### src/rtl/ext_pkg.sv
// Shared constants for the immediate extender and its inverse encoder:
// EOp codes and the encoder FSM state encoding.
package ext_pkg;

    localparam logic [1:0] EOP_SEXT = 2'b00;
    localparam logic [1:0] EOP_ZEXT = 2'b01;
    localparam logic [1:0] EOP_LUI  = 2'b10;
    localparam logic [1:0] EOP_BR   = 2'b11;

    localparam logic [2:0] ST_IDLE     = 3'd0;
    localparam logic [2:0] ST_CHECK    = 3'd1;
    localparam logic [2:0] ST_EMIT     = 3'd2;
    localparam logic [2:0] ST_SPLIT_HI = 3'd3;
    localparam logic [2:0] ST_SPLIT_LO = 3'd4;
    localparam logic [2:0] ST_ERR      = 3'd5;

endpackage

### src/rtl/imm_encoder_if.sv
// Constant-in / encoded-word-out handshake bundle of the immediate encoder.
interface imm_encoder_if;
    logic        in_valid;
    logic        in_ready;
    logic [31:0] in_value;
    logic [3:0]  in_mask;
    logic        out_valid;
    logic        out_ready;
    logic [15:0] out_imm;
    logic [1:0]  out_eop;
    logic        out_last;
    logic        out_err;

    modport master (
        output in_valid, in_value, in_mask, out_ready,
        input  in_ready, out_valid, out_imm, out_eop, out_last, out_err
    );

    modport slave (
        input  in_valid, in_value, in_mask, out_ready,
        output in_ready, out_valid, out_imm, out_eop, out_last, out_err
    );
endinterface

### src/rtl/imm_encoder_fit.sv
// Combinational fit rule for one EOp: does value re-extend exactly from a
// 16-bit immediate under this mode, and if so which immediate.
module imm_fit_check
    import ext_pkg::*;
(
    input  logic [31:0] value,
    input  logic [1:0]  eop,
    output logic        fits,
    output logic [15:0] imm
);

    // Evaluate the selected extension mode against the constant
    always_comb begin
        fits = 1'b0;
        imm  = 16'h0000;
        case (eop)
            EOP_SEXT: begin
                fits = (&value[31:15]) | ~(|value[31:15]);
                imm  = value[15:0];
            end
            EOP_ZEXT: begin
                fits = ~(|value[31:16]);
                imm  = value[15:0];
            end
            EOP_LUI: begin
                fits = ~(|value[15:0]);
                imm  = value[31:16];
            end
            EOP_BR: begin
                fits = ~(|value[1:0]) & ((&value[31:17]) | ~(|value[31:17]));
                imm  = value[17:2];
            end
            default: begin
                fits = 1'b0;
                imm  = 16'h0000;
            end
        endcase
    end

endmodule

### src/rtl/imm_encoder.sv
// Finds an immediate/EOp pair that the extender expands to the given constant,
// falling back to a LUI+ORI pair or an error word.
module imm_encoder
    import ext_pkg::*;
#(
    parameter bit ENABLE_SPLIT = 1'b1
) (
    input  logic           clk,
    input  logic           reset_n,
    imm_encoder_if.slave   bus
);

    logic [2:0]  state_r, state_s;
    logic [1:0]  idx_r, idx_s;
    logic [31:0] value_r, value_s;
    logic [3:0]  mask_r, mask_s;
    logic        res_vld_r, res_vld_s;
    logic        res_hit_r, res_hit_s;
    logic [15:0] res_imm_r, res_imm_s;
    logic [1:0]  res_idx_r, res_idx_s;
    logic        ready_r, ready_s;
    logic        valid_r, valid_s;
    logic [15:0] imm_r, imm_s;
    logic [1:0]  eop_r, eop_s;
    logic        last_r, last_s;
    logic        err_r, err_s;
    logic        fit_s;
    logic [15:0] fit_imm_s;

    imm_fit_check u_fit (
        .value (value_r),
        .eop   (idx_r),
        .fits  (fit_s),
        .imm   (fit_imm_s)
    );

    // Next-state logic; each fit result is registered and acted on one cycle later
    always_comb begin
        state_s   = state_r;
        idx_s     = idx_r;
        value_s   = value_r;
        mask_s    = mask_r;
        res_vld_s = res_vld_r;
        res_hit_s = res_hit_r;
        res_imm_s = res_imm_r;
        res_idx_s = res_idx_r;
        valid_s   = valid_r;
        imm_s     = imm_r;
        eop_s     = eop_r;
        last_s    = last_r;
        err_s     = err_r;
        case (state_r)
            ST_IDLE: begin
                if (bus.in_valid) begin
                    state_s   = ST_CHECK;
                    value_s   = bus.in_value;
                    mask_s    = bus.in_mask;
                    idx_s     = 2'd0;
                    res_vld_s = 1'b0;
                end else begin
                    state_s = ST_IDLE;
                end
            end
            ST_CHECK: begin
                res_vld_s = 1'b1;
                res_hit_s = mask_r[idx_r] & fit_s;
                res_imm_s = fit_imm_s;
                res_idx_s = idx_r;
                if (idx_r != 2'd3) begin
                    idx_s = idx_r + 2'd1;
                end else begin
                    idx_s = idx_r;
                end
                if (res_vld_r && res_hit_r) begin
                    state_s   = ST_EMIT;
                    res_vld_s = 1'b0;
                    valid_s   = 1'b1;
                    imm_s     = res_imm_r;
                    eop_s     = res_idx_r;
                    last_s    = 1'b1;
                    err_s     = 1'b0;
                end else if (res_vld_r && (res_idx_r == 2'd3)) begin
                    res_vld_s = 1'b0;
                    valid_s   = 1'b1;
                    if (ENABLE_SPLIT && mask_r[EOP_LUI] && mask_r[EOP_ZEXT]) begin
                        state_s = ST_SPLIT_HI;
                        imm_s   = value_r[31:16];
                        eop_s   = EOP_LUI;
                        last_s  = 1'b0;
                        err_s   = 1'b0;
                    end else begin
                        state_s = ST_ERR;
                        imm_s   = 16'h0000;
                        eop_s   = EOP_SEXT;
                        last_s  = 1'b1;
                        err_s   = 1'b1;
                    end
                end else begin
                    state_s = ST_CHECK;
                end
            end
            ST_SPLIT_HI: begin
                if (bus.out_ready) begin
                    state_s = ST_SPLIT_LO;
                    imm_s   = value_r[15:0];
                    eop_s   = EOP_ZEXT;
                    last_s  = 1'b1;
                    err_s   = 1'b0;
                end else begin
                    state_s = ST_SPLIT_HI;
                end
            end
            ST_EMIT, ST_SPLIT_LO, ST_ERR: begin
                if (bus.out_ready) begin
                    state_s = ST_IDLE;
                    valid_s = 1'b0;
                    imm_s   = 16'h0000;
                    eop_s   = EOP_SEXT;
                    last_s  = 1'b0;
                    err_s   = 1'b0;
                end else begin
                    state_s = state_r;
                end
            end
            default: begin
                state_s = ST_IDLE;
                valid_s = 1'b0;
                imm_s   = 16'h0000;
                eop_s   = EOP_SEXT;
                last_s  = 1'b0;
                err_s   = 1'b0;
            end
        endcase
        ready_s = (state_s == ST_IDLE);
    end

    // State and output registers
    always_ff @(posedge clk or negedge reset_n) begin
        if (!reset_n) begin
            state_r   <= ST_IDLE;
            idx_r     <= 2'd0;
            value_r   <= 32'h0000_0000;
            mask_r    <= 4'h0;
            res_vld_r <= 1'b0;
            res_hit_r <= 1'b0;
            res_imm_r <= 16'h0000;
            res_idx_r <= 2'd0;
            ready_r   <= 1'b1;
            valid_r   <= 1'b0;
            imm_r     <= 16'h0000;
            eop_r     <= 2'b00;
            last_r    <= 1'b0;
            err_r     <= 1'b0;
        end else begin
            state_r   <= state_s;
            idx_r     <= idx_s;
            value_r   <= value_s;
            mask_r    <= mask_s;
            res_vld_r <= res_vld_s;
            res_hit_r <= res_hit_s;
            res_imm_r <= res_imm_s;
            res_idx_r <= res_idx_s;
            ready_r   <= ready_s;
            valid_r   <= valid_s;
            imm_r     <= imm_s;
            eop_r     <= eop_s;
            last_r    <= last_s;
            err_r     <= err_s;
        end
    end

    assign bus.in_ready  = ready_r;
    assign bus.out_valid = valid_r;
    assign bus.out_imm   = imm_r;
    assign bus.out_eop   = eop_r;
    assign bus.out_last  = last_r;
    assign bus.out_err   = err_r;

endmodule

### src/flat_wrapper.sv
// flat-port wrapper written by rule: the top's interface ports become plain ports
module imm_encoder_flat import ext_pkg::*;
#(
    parameter bit ENABLE_SPLIT = 1'b1
)
  (clk, reset_n, bus_in_valid, bus_in_value, bus_in_mask, bus_out_ready, bus_in_ready, bus_out_valid, bus_out_imm, bus_out_eop, bus_out_last, bus_out_err);
  imm_encoder_if bus_i ();
  input  logic clk;
  input  logic reset_n;
  input wire logic [$bits(bus_i.in_valid)-1:0] bus_in_valid;
  input wire logic [$bits(bus_i.in_value)-1:0] bus_in_value;
  input wire logic [$bits(bus_i.in_mask)-1:0] bus_in_mask;
  input wire logic [$bits(bus_i.out_ready)-1:0] bus_out_ready;
  output wire logic [$bits(bus_i.in_ready)-1:0] bus_in_ready;
  output wire logic [$bits(bus_i.out_valid)-1:0] bus_out_valid;
  output wire logic [$bits(bus_i.out_imm)-1:0] bus_out_imm;
  output wire logic [$bits(bus_i.out_eop)-1:0] bus_out_eop;
  output wire logic [$bits(bus_i.out_last)-1:0] bus_out_last;
  output wire logic [$bits(bus_i.out_err)-1:0] bus_out_err;
  assign bus_i.in_valid = bus_in_valid;
  assign bus_i.in_value = bus_in_value;
  assign bus_i.in_mask = bus_in_mask;
  assign bus_i.out_ready = bus_out_ready;
  assign bus_in_ready = bus_i.in_ready;
  assign bus_out_valid = bus_i.out_valid;
  assign bus_out_imm = bus_i.out_imm;
  assign bus_out_eop = bus_i.out_eop;
  assign bus_out_last = bus_i.out_last;
  assign bus_out_err = bus_i.out_err;
  imm_encoder #(.ENABLE_SPLIT(ENABLE_SPLIT)) u_core (.clk(clk), .reset_n(reset_n), .bus(bus_i));
endmodule
### config.mk
export PLATFORM = asap7
export DESIGN_NAME = imm_encoder_flat
export DESIGN_NICKNAME = d
export VERILOG_FILES = /design/src/rtl/ext_pkg.sv /design/src/rtl/imm_encoder_if.sv /design/src/rtl/imm_encoder_fit.sv /design/src/rtl/imm_encoder.sv /design/src/flat_wrapper.sv
export SDC_FILE = /design/constraint.sdc
export NUM_CORES = 1
export LEC_CHECK = 0
export BUFFER_PORTS_ARGS = -buffer_cell BUFx3_ASAP7_75t_R
export CAP_MARGIN = 5
export CORE_ASPECT_RATIO = 0.75
export CORE_UTILIZATION = 25
export CORNER = WC
export DETAILED_ROUTE_END_ITERATION = 6
export SYNTH_ARGS = -nofsm -noshare
export SYNTH_HDL_FRONTEND = slang
export SYNTH_HIERARCHICAL = 1
export SYNTH_MINIMUM_KEEP_SIZE = 0
export SYNTH_SLANG_ARGS = --single-unit
### constraint.sdc
# times in ps, capacitances in fF
create_clock -name clk -period 1010 [get_ports clk]
set_input_delay 0 -clock clk [delete_from_list [all_inputs] [get_ports clk]]
set_output_delay 0 -clock clk [all_outputs]
set_load 2 [all_outputs]
==> results of run 1 <==
-- critical path, cell delays in order (launching register included) --
cell and delay (ps):
DFFASRHQNx1 125, INVx1 106, INVx1 128, AND5x1 64, OA21x2 36, OR3x2 50, OA211x2 54, AO21x1 34
-- cells in the mapped netlist, types with 3 or more instances --
master / n
AO21x1: 108
DFFASRHQNx1: 83
INVx1: 82
AND2x2: 52
AND3x1: 37
AND4x1: 22
OA21x2: 22
BUFx2: 20
AO221x1: 10
NAND2x1: 10
BUFx3: 9
OR4x1: 7
AO221x2: 6
OR3x1: 6
NOR2x1: 5
OAI21x1: 4
OR2x2: 4
AND5x1: 3
AOI21x1: 3
BUFx6f: 3
OA211x2: 3
OR5x1: 3
-- through the flow --
stage               utilization  hold slack [ps]  power (mW)  setup WS [ps]
finish                    0.324             1.48       0.457            413
global placement          0.287             36.0       0.395            431
detailed placement        0.287             36.3       0.397            421
floorplan                     -            -42.8       0.357            543
CTS                       0.324             2.76       0.456            420
global route              0.324             2.99       0.475            395
-- per-layer routing --
layer  part of all wire  GRT usage  vias to the layer above
M1                    -          -                     2166
M2                 0.48      0.183                     3188
M3                 0.38     0.0917                      387
M4                 0.12     0.0204                       22
M5               0.0098    0.00726                        0
M6                    0          0                        0
M7                    0          0                        -
-- state kept, by name, indices dropped and copies added, names as in the netlist --
signal                count
u_core/idx_r              2
u_core/bus.out_err        1
u_core/bus.out_eop        2
u_core/bus.in_ready       1
u_core/res_imm_r         16
u_core/bus.out_valid      1
u_core/res_vld_r          1
u_core/res_hit_r          1
u_core/bus.out_imm       16
u_core/value_r           32
u_core/res_idx_r          2
u_core/bus.out_last       1
u_core/state_r            3
u_core/mask_r             4
-- path summary, 6_finish.rpt --
kind                                                   startpoint                           endpoint  depth (start not counted)  slack (ps)
worst max-delay path                  u_core/idx_r[0]$_DFFE_PN0P_       u_core/res_hit_r$_DFFE_PN0P_                          7         413
worst min-delay path                                      reset_n     u_core/bus.out_err$_DFFE_PN0P_                          5           1
worst max register to register        u_core/idx_r[0]$_DFFE_PN0P_       u_core/res_hit_r$_DFFE_PN0P_                          7         413
worst min register to register  u_core/bus.out_eop[0]$_DFFE_PN0P_  u_core/bus.out_eop[0]$_DFFE_PN0P_                          1          89
max in group asynchronous                                 reset_n      u_core/bus.in_ready$_DFF_PN1_                          5         890
min in group clk                                 bus_in_value[27]     u_core/value_r[27]$_DFFE_PN0P_                          5           8
-- cell type report --
cell class	count	area [sq um]	share of cell area
Tap cell	106	3.09	0.0347
Sequential cell	83	31.5	0.354
Clock inverter	4	0.394	0.00442
Timing Repair Buffer	181	14.2	0.159
Multi-Input combinational cell	318	31.0	0.349
Clock buffer	12	1.44	0.0162
Inverter	84	3.73	0.0420
Tie cell	83	3.63	0.0408
-- cells by family (layout without fill, tap and decap cells) --
kind of cell    after synthesis  after routing  share of synthesized area
compound gates              159            159                      0.228
simple gates                158            158                      0.218
buf+inv                     118            281                     0.0961
flops                        83             83                      0.455
other cells                   1             83                   0.000632
xor+xnor                      1              1                    0.00253
-- where the power goes --
part / switching (mW) / total (mW) / internal (mW)
Combinational: 0.134 / 0.264 / 0.129
Clock: 0.0280 / 0.0503 / 0.0223
Sequential: 0.0161 / 0.143 / 0.127
-- what timing repair did --
action                    in CTS  in global routing
setup buffers                  0                  0
hold endpoints to repair      85                  0
hold buffers                 115                  0
==> metrics.cfg, run 1 <==
[sta]
hold_viol = 0
post-route-period-util = 0.591
report.final.setup_viol = 0
finalCriticalPeriod_ps = 597
worst_pin_slew_ps = 239
slew_headroom = 0.253
rsz0062_at_grt = no
setup_tns_ps = 0
fmax_mhz = 1670
finClkSkew_ps = 7.68
slew_viol_final = 0

[finish]
n_fill_cell = 1336
final_common_cell = BUFx2
antennaDiodeCount = 0
nets = 800
drive_gt1_frac = 0.384
areaGrowthSynthToFinish_pct = 28.6
final_cell_mix = 118 x BUFx2, 108 x AO21x1, 83 x DFFASRHQNx1, 83 x TIEHIx1, 82 x INVx1
final_cell_count_no_fill = 871
design_area_sq_um = 89.0

[clock_tree]
numCtsBuffers = 9
cts.htree.levels = 3
clkTransAtPathRegs_ps = 43
cts_tree = built
clk_latency_ps = 95
cts_root_buf = BUFx4
cts.sinks = 83
clk_path_buf_depth = 2

[place]
dpl_cell_area_sq_um = 78.7
gp_congestion = 0.559
place_inst = 740
dp_hpwl_um = 1230
port_buffers = 61

[global_routing]
grt_max_degree = 46
grt_pass1_vias = 4965
grt_pass1_wl_um = 2700
gr-total-overflow = 0
gr-usage-all-layers = 0.0612

[die]
dieArea_sq_um = 348
die_y_um = 16.4
ios = 62
initial_core_util = 0.252
rows = 53
die_w_um = 21.2
core_sq_um = 274

[yosys]
ys_dominant_reg_cell = DFFASRHQNx1
synth_area_leaders = DFFASRHQNx1 45%, AO21x1 14%, AND2x2 6.6%
yosys.area.top_type_share = 0.455
async_reset_ff_frac = 1.00
synth-seq-area-share = 0.455
netlist_area_sq_um = 69.2
synth_area_per_cell_sq_um = 0.133
yosys.area.top_type = DFFASRHQNx1
synth.ff_latch_count = 83
yosys_warnings = 34
synthDistinctLibCells = 37
syn_inst = 520

[routing]
drc = 0
wl_m4_um = 209
drtAntennaViolNets = 0
vias = 5763
wl_m2_um = 837
drt_iter0_drc = 286
wire_per_inst_um = 1.98
wirelength_um = 1730
dr.pass1.iters = 4
viasPerCell = 6.62
m3_length_um = 663

[power]
powerDensity_nw_per_um2 = 5140
cellLeakagePower_nw = 899
max-vdd-ir-drop_mv = 1.31

[worst_hold_path]
holdCritPathClass = input port to async pin

[setup_path]
crit_path_start_kind = flop
required_ps = 1103
worst_setup_path_end_kind = flop
critPathArrivalTime_ps = 690
cp_max_fo = 20
worst-setup-path-type = flop to flop

[outcome]
outcome = complete, no violations

[run]
drv_cap = 0

No activity file was read; power rests on OpenSTA's default activity.
==> run 2: changes to the inputs <==
- ABC_AREA: unset -> 1
- clock period: 1010 -> 570 ps (I/O delays scaled with it)
==> metrics.cfg, run 2 <==
[outcome]
outcome = complete, no violations

[sta]
slew_headroom = 0.362  ; +0.109
hold_viol = 0  ; unchanged
rsz0062_at_grt = no
finalCriticalPeriod_ps = 489  ; -108 ps
report.final.setup_viol = 0  ; unchanged
fin_ws_ps = 81.3  ; -332 ps
fmax_mhz = 2050  ; +22%
worst_hold_slack_ps = 2.54  ; +1.06 ps
worst_pin_slew_ps = 204  ; -34.9 ps
slew_viol_final = 0  ; unchanged
post-route-period-util = 0.857  ; +0.266
setup_tns_ps = 0  ; unchanged
finClkSkew_ps = 7.64  ; -0.0427 ps

[clock_tree]
clk_path_buf_depth = 2  ; unchanged
clk_latency_ps = 97  ; +2 ps
cts_root_buf = BUFx4
cts.htree.levels = 3  ; unchanged
post_cts.repair.setup_buffers = 0  ; unchanged
cts_tree = built
cts.sinks = 83  ; unchanged
numCtsBuffers = 9  ; unchanged
cts_hold_buf = 119  ; +3.5%
clkTransAtPathRegs_ps = 41  ; about the same

[worst_hold_path]
holdCritPathClass = input port to flop
min_to = u_core/value_r[6]$_DFFE_PN0P_
min_path_cells = 5
min-delay-start = bus_in_value[6]

[routing]
wire_per_inst_um = 1.81  ; -8.8%
vias = 5573  ; -3.3%
top_layer_used = M5
drc = 0  ; unchanged
wl_m2_um = 851  ; +1.7%
wl_m4_um = 152  ; -27%
wirelength_um = 1680  ; -3.1%
drtAntennaViolNets = 0  ; unchanged
dr.pass1.iters = 3  ; -1
m3_length_um = 639  ; -3.6%
viasPerCell = 6.02  ; -9.0%
drt_iter0_drc = 187  ; -35%

[power]
swShare = 0.441  ; +0.0513
seqPwrFrac = 0.344  ; +0.031
max-vdd-ir-drop_mv = 1.89  ; +45%
combPwrFrac = 0.560  ; -0.017
p_sw_mw = 0.349  ; +96%
p_int_mw = 0.441  ; +59%
cellLeakagePower_nw = 907  ; +0.90%
powerDensity_nw_per_um2 = 8310  ; +62%
clkPwrFrac = 0.096  ; -0.014

[setup_path]
cp_max_fo = 18  ; -10%
crit_path_start_kind = flop
rr_endpoint = u_core/res_hit_r$_DFFE_PN0P_
r2r_slack_ps = 81  ; -332 ps
critPathArrivalTime_ps = 558  ; -132 ps
worst_setup_path_end_kind = flop
worstRegToRegCells = 10  ; +3
crit_path_start = u_core/idx_r[1]$_DFFE_PN0P_
worst-setup-path-type = flop to flop
reg2reg_from = u_core/idx_r[1]$_DFFE_PN0P_
required_ps = 639  ; -464 ps

[place]
gp_congestion = 0.561  ; +0.29%
place_inst = 787  ; +6.4%
port_buffers = 61  ; unchanged
dp_hpwl_um = 1240  ; +0.87%
dp_slack_ps = 87.5  ; -334 ps

[yosys]
synthTopCellsByCount = 91 x NOR2x1, 83 x DFFASRHQNx1, 83 x INVx1
yosys.area.top_type_share = 0.425  ; -0.0296
synthDistinctLibCells = 30  ; -19%
yosys_warnings = 34  ; unchanged
yosys.area.top_type = DFFASRHQNx1
netlist_area_sq_um = 74.0  ; +7.0%
synth-seq-area-share = 0.425  ; -0.0296
synth_area_leaders = DFFASRHQNx1 43%, NOR2x1 11%, AOI21x1 8.7%
yosysMostFrequentCell = NOR2x1
synth.ff_latch_count = 83  ; unchanged
async_reset_ff_frac = 1.00  ; unchanged
synth_area_per_cell_sq_um = 0.134  ; +0.41%
syn_inst = 554  ; +6.5%
ys_dominant_reg_cell = DFFASRHQNx1

[die]
core_sq_um = 289  ; +5.3%
dieArea_sq_um = 370  ; +6.2%
initial_core_util = 0.256  ; +0.00394
die_y_um = 16.9  ; +3.0%
rows = 54  ; +1.9%
ios = 62  ; unchanged
die_w_um = 21.9  ; +3.1%

[run]
drv_cap = 0  ; unchanged

[finish]
n_fill_cell = 1369  ; +2.5%
nets = 853  ; +6.6%
top_register = u_core/value_r
final_cell_count_no_fill = 926  ; +6.3%
final_common_cell = BUFx2
final_cell_mix = 128 x BUFx2, 91 x NOR2x1, 83 x INVx1, 83 x DFFASRHQNx1, 83 x TIEHIx1
areaGrowthSynthToFinish_pct = 28.5  ; about the same
antennaDiodeCount = 0  ; unchanged
largest_register_ffs = 32  ; unchanged
final_util = 0.329  ; +0.00478
drive_gt1_frac = 0.318  ; -0.0665

[global_routing]
grt_max_degree = 60  ; +30%
grt_pass1_wl_um = 2620  ; -2.9%
gr-total-overflow = 0  ; unchanged
grt_pass1_vias = 4932  ; -0.66%
gr-usage-all-layers = 0.0561  ; -0.00514

run 2: changes by cell type in the layout (fill, tap and decap cells not counted), moves of 19 or more:
cell,delta
AND2x2,-24
AND3x1,-33
AND4x1,-19
AO21x1,-51
AOI21x1,+52
NAND2x1,+21
NOR2x1,+86
OA21x2,-19
OAI21x1,+20
run 2: cells by family (layout without fill, tap and decap cells):
kind of cell,count (synthesis),in the layout,share of synthesized area
simple gates,196,196,0.251
compound gates,157,157,0.233
flops,83,83,0.425
buf+inv,115,297,0.0867
other cells,1,83,0.000591
xor+xnor,2,2,0.00433
run 2: metal layers:
layer  track usage  vias up
M3          0.0840      256
M2           0.166     3067
M1               -     2218
M6               0        0
M5          0.0112        0
M4          0.0160       32
M7               0        -
run 2: power by group through the flow:
stage,clock (mW),sequential [mW],combinational [mW]
5_1_grt,0.0817,0.276,0.470
2_1_floorplan,0,0.264,0.344
4_1_cts,0.0779,0.272,0.445
3_3_place_gp,0,0.275,0.402
3_5_place_dp,0,0.275,0.404
6_report,0.0761,0.272,0.443
run 2: final cells by class:
| class | instances | area, sq um | area share |
|---|---|---|---|
| multi-input combinational | 355 | 36.1 | 0.380 |
| sequential | 83 | 31.5 | 0.331 |
| timing repair buffer | 195 | 15.4 | 0.162 |
| inverter | 86 | 3.86 | 0.0406 |
| tie | 83 | 3.63 | 0.0382 |
| tap | 108 | 3.15 | 0.0331 |
| clock buffer | 10 | 0.991 | 0.0104 |
| clock inverter | 6 | 0.496 | 0.00521 |
run 2: worst max path at each step:
stage | end | cells after the start
3_5_place_dp | u_core/res_hit_r$_DFFE_PN0P_ | 10
6_report | u_core/res_hit_r$_DFFE_PN0P_ | 10
2_1_floorplan | u_core/res_hit_r$_DFFE_PN0P_ | 8
4_1_cts | u_core/res_hit_r$_DFFE_PN0P_ | 10
5_1_grt | u_core/res_hit_r$_DFFE_PN0P_ | 10
3_3_place_gp | u_core/res_hit_r$_DFFE_PN0P_ | 10
run 2: per-stage QoR:
stage,cell area [sq um],power [mW]
global route,95.1,0.828
global placement,84.5,0.677
floorplan,77.6,0.609
CTS,94.8,0.794
detailed placement,84.5,0.680
finish,95.1,0.791
run 2: worst max-delay path, stage by stage (launching register included):
cell and delay (ps):
DFFASRHQNx1 113, INVx1 60, INVx4 46, NOR2x2 54, AND3x1 55, NAND2x1 17, NOR2x1 20, OAI21x1 21
NAND2x2 17, AND2x2 29, AO21x1 28
==> run 3: changes to the inputs <==
- SYNTH_HIERARCHICAL: 1 -> unset
- SYNTH_MINIMUM_KEEP_SIZE: 0 -> unset
==> metrics.cfg, run 3 <==
[outcome]
outcome = complete, no violations

[clock_tree]
post_cts.repair.setup_buffers = 0  ; unchanged
clk_latency_ps = 95  ; -2 ps
clk_path_buf_depth = 2  ; unchanged
numCtsBuffers = 9  ; unchanged
cts_tree = built
cts.htree.levels = 3  ; unchanged
cts_root_buf = BUFx4
clkTransAtPathRegs_ps = 37  ; -5 ps
cts_hold_buf = 119  ; unchanged
cts.sinks = 83  ; unchanged

[power]
p_int_mw = 0.535  ; +21%
max-vdd-ir-drop_mv = 3.07  ; +62%
cellLeakagePower_nw = 829  ; -8.7%
seqPwrFrac = 0.320  ; -0.024
clkPwrFrac = 0.084  ; -0.012
swShare = 0.421  ; -0.0206
combPwrFrac = 0.597  ; +0.037
p_sw_mw = 0.389  ; +12%
powerDensity_nw_per_um2 = 10400  ; +25%

[setup_path]
cp_max_fo = 23  ; +5
critPathArrivalTime_ps = 561  ; +3 ps
worst_setup_path_end_kind = flop
cpPeakStageDelay_ps = 120  ; +7 ps
reg2reg_from = u_core.state_r[2]$_DFF_PN0_
worst-setup-path-type = flop to flop
critPathSlowestCell = DFFASRHQNx1
cp_common_cell = NOR2x2
required_ps = 630  ; -9 ps
crit_path_start_kind = flop
r2r_slack_ps = 70  ; -12 ps
path_cells = NAND2x2 -> NOR2x2 -> AND3x1 -> NOR2x2 -> INVx5 -> NAND2x1 -> OAI21x1
worstRegToRegCells = 7  ; -3
rr_endpoint = u_core.bus.out_imm[14]$_DFFE_PN0P_

[routing]
wirelength_um = 1580  ; -5.4%
wire_per_inst_um = 1.87  ; +3.4%
m3_length_um = 644  ; +0.78%
viasPerCell = 6.13  ; +1.8%
wl_m2_um = 783  ; -8.0%
drt_iter0_drc = 166  ; -11%
wl_m4_um = 130  ; -14%
dr.pass1.iters = 3  ; unchanged
drtAntennaViolNets = 0  ; unchanged
drc = 0  ; unchanged
top_layer_used = M5
vias = 5191  ; -6.9%

[yosys]
yosys.area.top_type_share = 0.462  ; +0.0365
yosysMostFrequentCell = INVx1
synth_area_per_cell_sq_um = 0.142  ; +6.1%
synthDistinctLibCells = 30  ; unchanged
yosys.area.top_type = DFFASRHQNx1
netlist_area_sq_um = 68.2  ; -7.9%
async_reset_ff_frac = 1.00  ; unchanged
ys_dominant_reg_cell = DFFASRHQNx1
synthTopCellsByCount = 85 x INVx1, 83 x DFFASRHQNx1, 66 x NAND2x1
synth.ff_latch_count = 83  ; unchanged
syn_inst = 481  ; -13%
synth_area_leaders = DFFASRHQNx1 46%, NAND2x1 8.5%, OA22x2 7.1%
synth-seq-area-share = 0.462  ; +0.0365
yosys_warnings = 1  ; -97%

[place]
port_buffers = 61  ; unchanged
gp_congestion = 0.527  ; -6.0%
dpl_cell_area_sq_um = 79.0  ; -6.5%
place_inst = 715  ; -9.1%
dp_hpwl_um = 1090  ; -12%

[sta]
slew_viol_final = 0  ; unchanged
fmax_mhz = 2000  ; -2.3%
setup_tns_ps = 0  ; unchanged
worst_pin_slew_ps = 228  ; +23.7 ps
finClkSkew_ps = 6.18  ; -1.46 ps
post-route-period-util = 0.878  ; +0.0206
rsz0062_at_grt = no
slew_headroom = 0.288  ; -0.0741
hold_viol = 0  ; unchanged
report.final.setup_viol = 0  ; unchanged
finalCriticalPeriod_ps = 500  ; +11.7 ps

[finish]
drive_gt1_frac = 0.398  ; +0.0805
final_cell_count_no_fill = 847  ; -8.5%
final_common_cell = BUFx2
top_register = u_core.value_r
design_area_sq_um = 89.2  ; -6.1%
areaGrowthSynthToFinish_pct = 30.9
final_cell_mix = 126 x BUFx2, 84 x INVx1, 83 x DFFASRHQNx1, 83 x TIEHIx1, 66 x NAND2x1
antennaDiodeCount = 0  ; unchanged
largest_register_ffs = 32  ; unchanged
nets = 781  ; -8.4%

[global_routing]
grt_pass1_vias = 4709  ; -4.5%
grt_pass1_wl_um = 2510  ; -4.4%
grt_max_degree = 55  ; -8.3%
gr-total-overflow = 0  ; unchanged
gr-usage-all-layers = 0.0581  ; +0.00208

[die]
ios = 62  ; unchanged
initial_core_util = 0.255  ; -0.000720
dieArea_sq_um = 343  ; -7.1%
core_sq_um = 267  ; -7.6%
die_w_um = 21.1  ; -3.7%
die_y_um = 16.3  ; -3.6%
rows = 52  ; -3.7%

[run]
drv_cap = 0  ; unchanged

[worst_hold_path]
holdCritPathClass = input port to async pin

==> run 3: changes by cell type in the layout (fill, tap and decap cells not counted), sizes merged, moves of 15 or more <==
| cell | delta |
|---|---|
| OA22 | +33 |
| NAND2 | +32 |
| AO221 | -16 |
| AO21 | -29 |
| NOR2 | -66 |
| AOI21 | -46 |
| OR3 | -15 |
| OA21 | +36 |
| AND2 | -18 |
| AOI22 | +16 |
==> run 3: cell families after synthesis <==
kind of cell | count (synthesis) | synth area share
AO/OA/AOI/OAI | 164 | 0.286
other | 1 | 0.000642
buffers and inverters | 114 | 0.0917
flip-flops | 83 | 0.462
AND/OR/NAND/NOR | 119 | 0.160
==> run 3: worst max-delay path by stage <==
stage	from	endpoint	depth (start not counted)
CTS	u_core.state_r[2]$_DFF_PN0_	u_core.bus.out_imm[11]$_DFFE_PN0P_	7
global placement	u_core.state_r[2]$_DFF_PN0_	u_core.bus.out_imm[10]$_DFFE_PN0P_	7
global route	u_core.state_r[2]$_DFF_PN0_	u_core.bus.out_imm[9]$_DFFE_PN0P_	7
detailed placement	u_core.state_r[2]$_DFF_PN0_	u_core.bus.out_imm[11]$_DFFE_PN0P_	7
finish	u_core.state_r[2]$_DFF_PN0_	u_core.bus.out_imm[14]$_DFFE_PN0P_	7
floorplan	u_core.state_r[2]$_DFF_PN0_	u_core.bus.out_imm[4]$_DFFE_PN0P_	7
==> run 3: metrics by stage <==
step | utilization | hold WS, ps | worst slack, ps | power (mW)
after global placement | 0.296 | 38.2 | 86.8 | 0.803
after global routing | 0.334 | 2.73 | 52.3 | 0.966
after floorplan | - | -42.8 | 169 | 0.739
after detailed placement | 0.296 | 38.3 | 77.7 | 0.805
final | 0.334 | 10.1 | 69.6 | 0.925
after CTS | 0.334 | 6.60 | 72.5 | 0.927
==> run 3: critical path, delay by kind of cell (launching register included) <==
family | cells | cell delay (ps)
buffers and inverters | 1 | 70
flip-flops | 1 | 120
AND/OR/NAND/NOR | 5 | 251
AO/OA/AOI/OAI | 1 | 16
==> run 3: area by class of cell <==
class | instances | area, sq um
clock buffer | 11 | 1.27
multi-input combinational | 283 | 30.4
tap | 104 | 3.03
clock inverter | 2 | 0.160
tie | 83 | 3.63
fill | 1305 | 178
timing repair buffer | 193 | 15.3
sequential | 83 | 31.5
inverter | 88 | 3.95
==> run 3: power groups by stage <==
stage               clock [mW]  combinational (mW)  sequential, mW
finish                  0.0773               0.552           0.296
global route            0.0829               0.582           0.301
CTS                     0.0788               0.553           0.295
detailed placement           0               0.506           0.299
global placement             0               0.504           0.299
floorplan                    0               0.454           0.285
==> run 3: metal layers <==
| layer | global-route usage | vias to the layer above |
|---|---|---|
| M7 | 0 | - |
| M4 | 0.0183 | 27 |
| M6 | 0 | 0 |
| M2 | 0.164 | 2904 |
| M5 | 0.0115 | 0 |
| M3 | 0.0938 | 247 |
| M1 | - | 2013 |
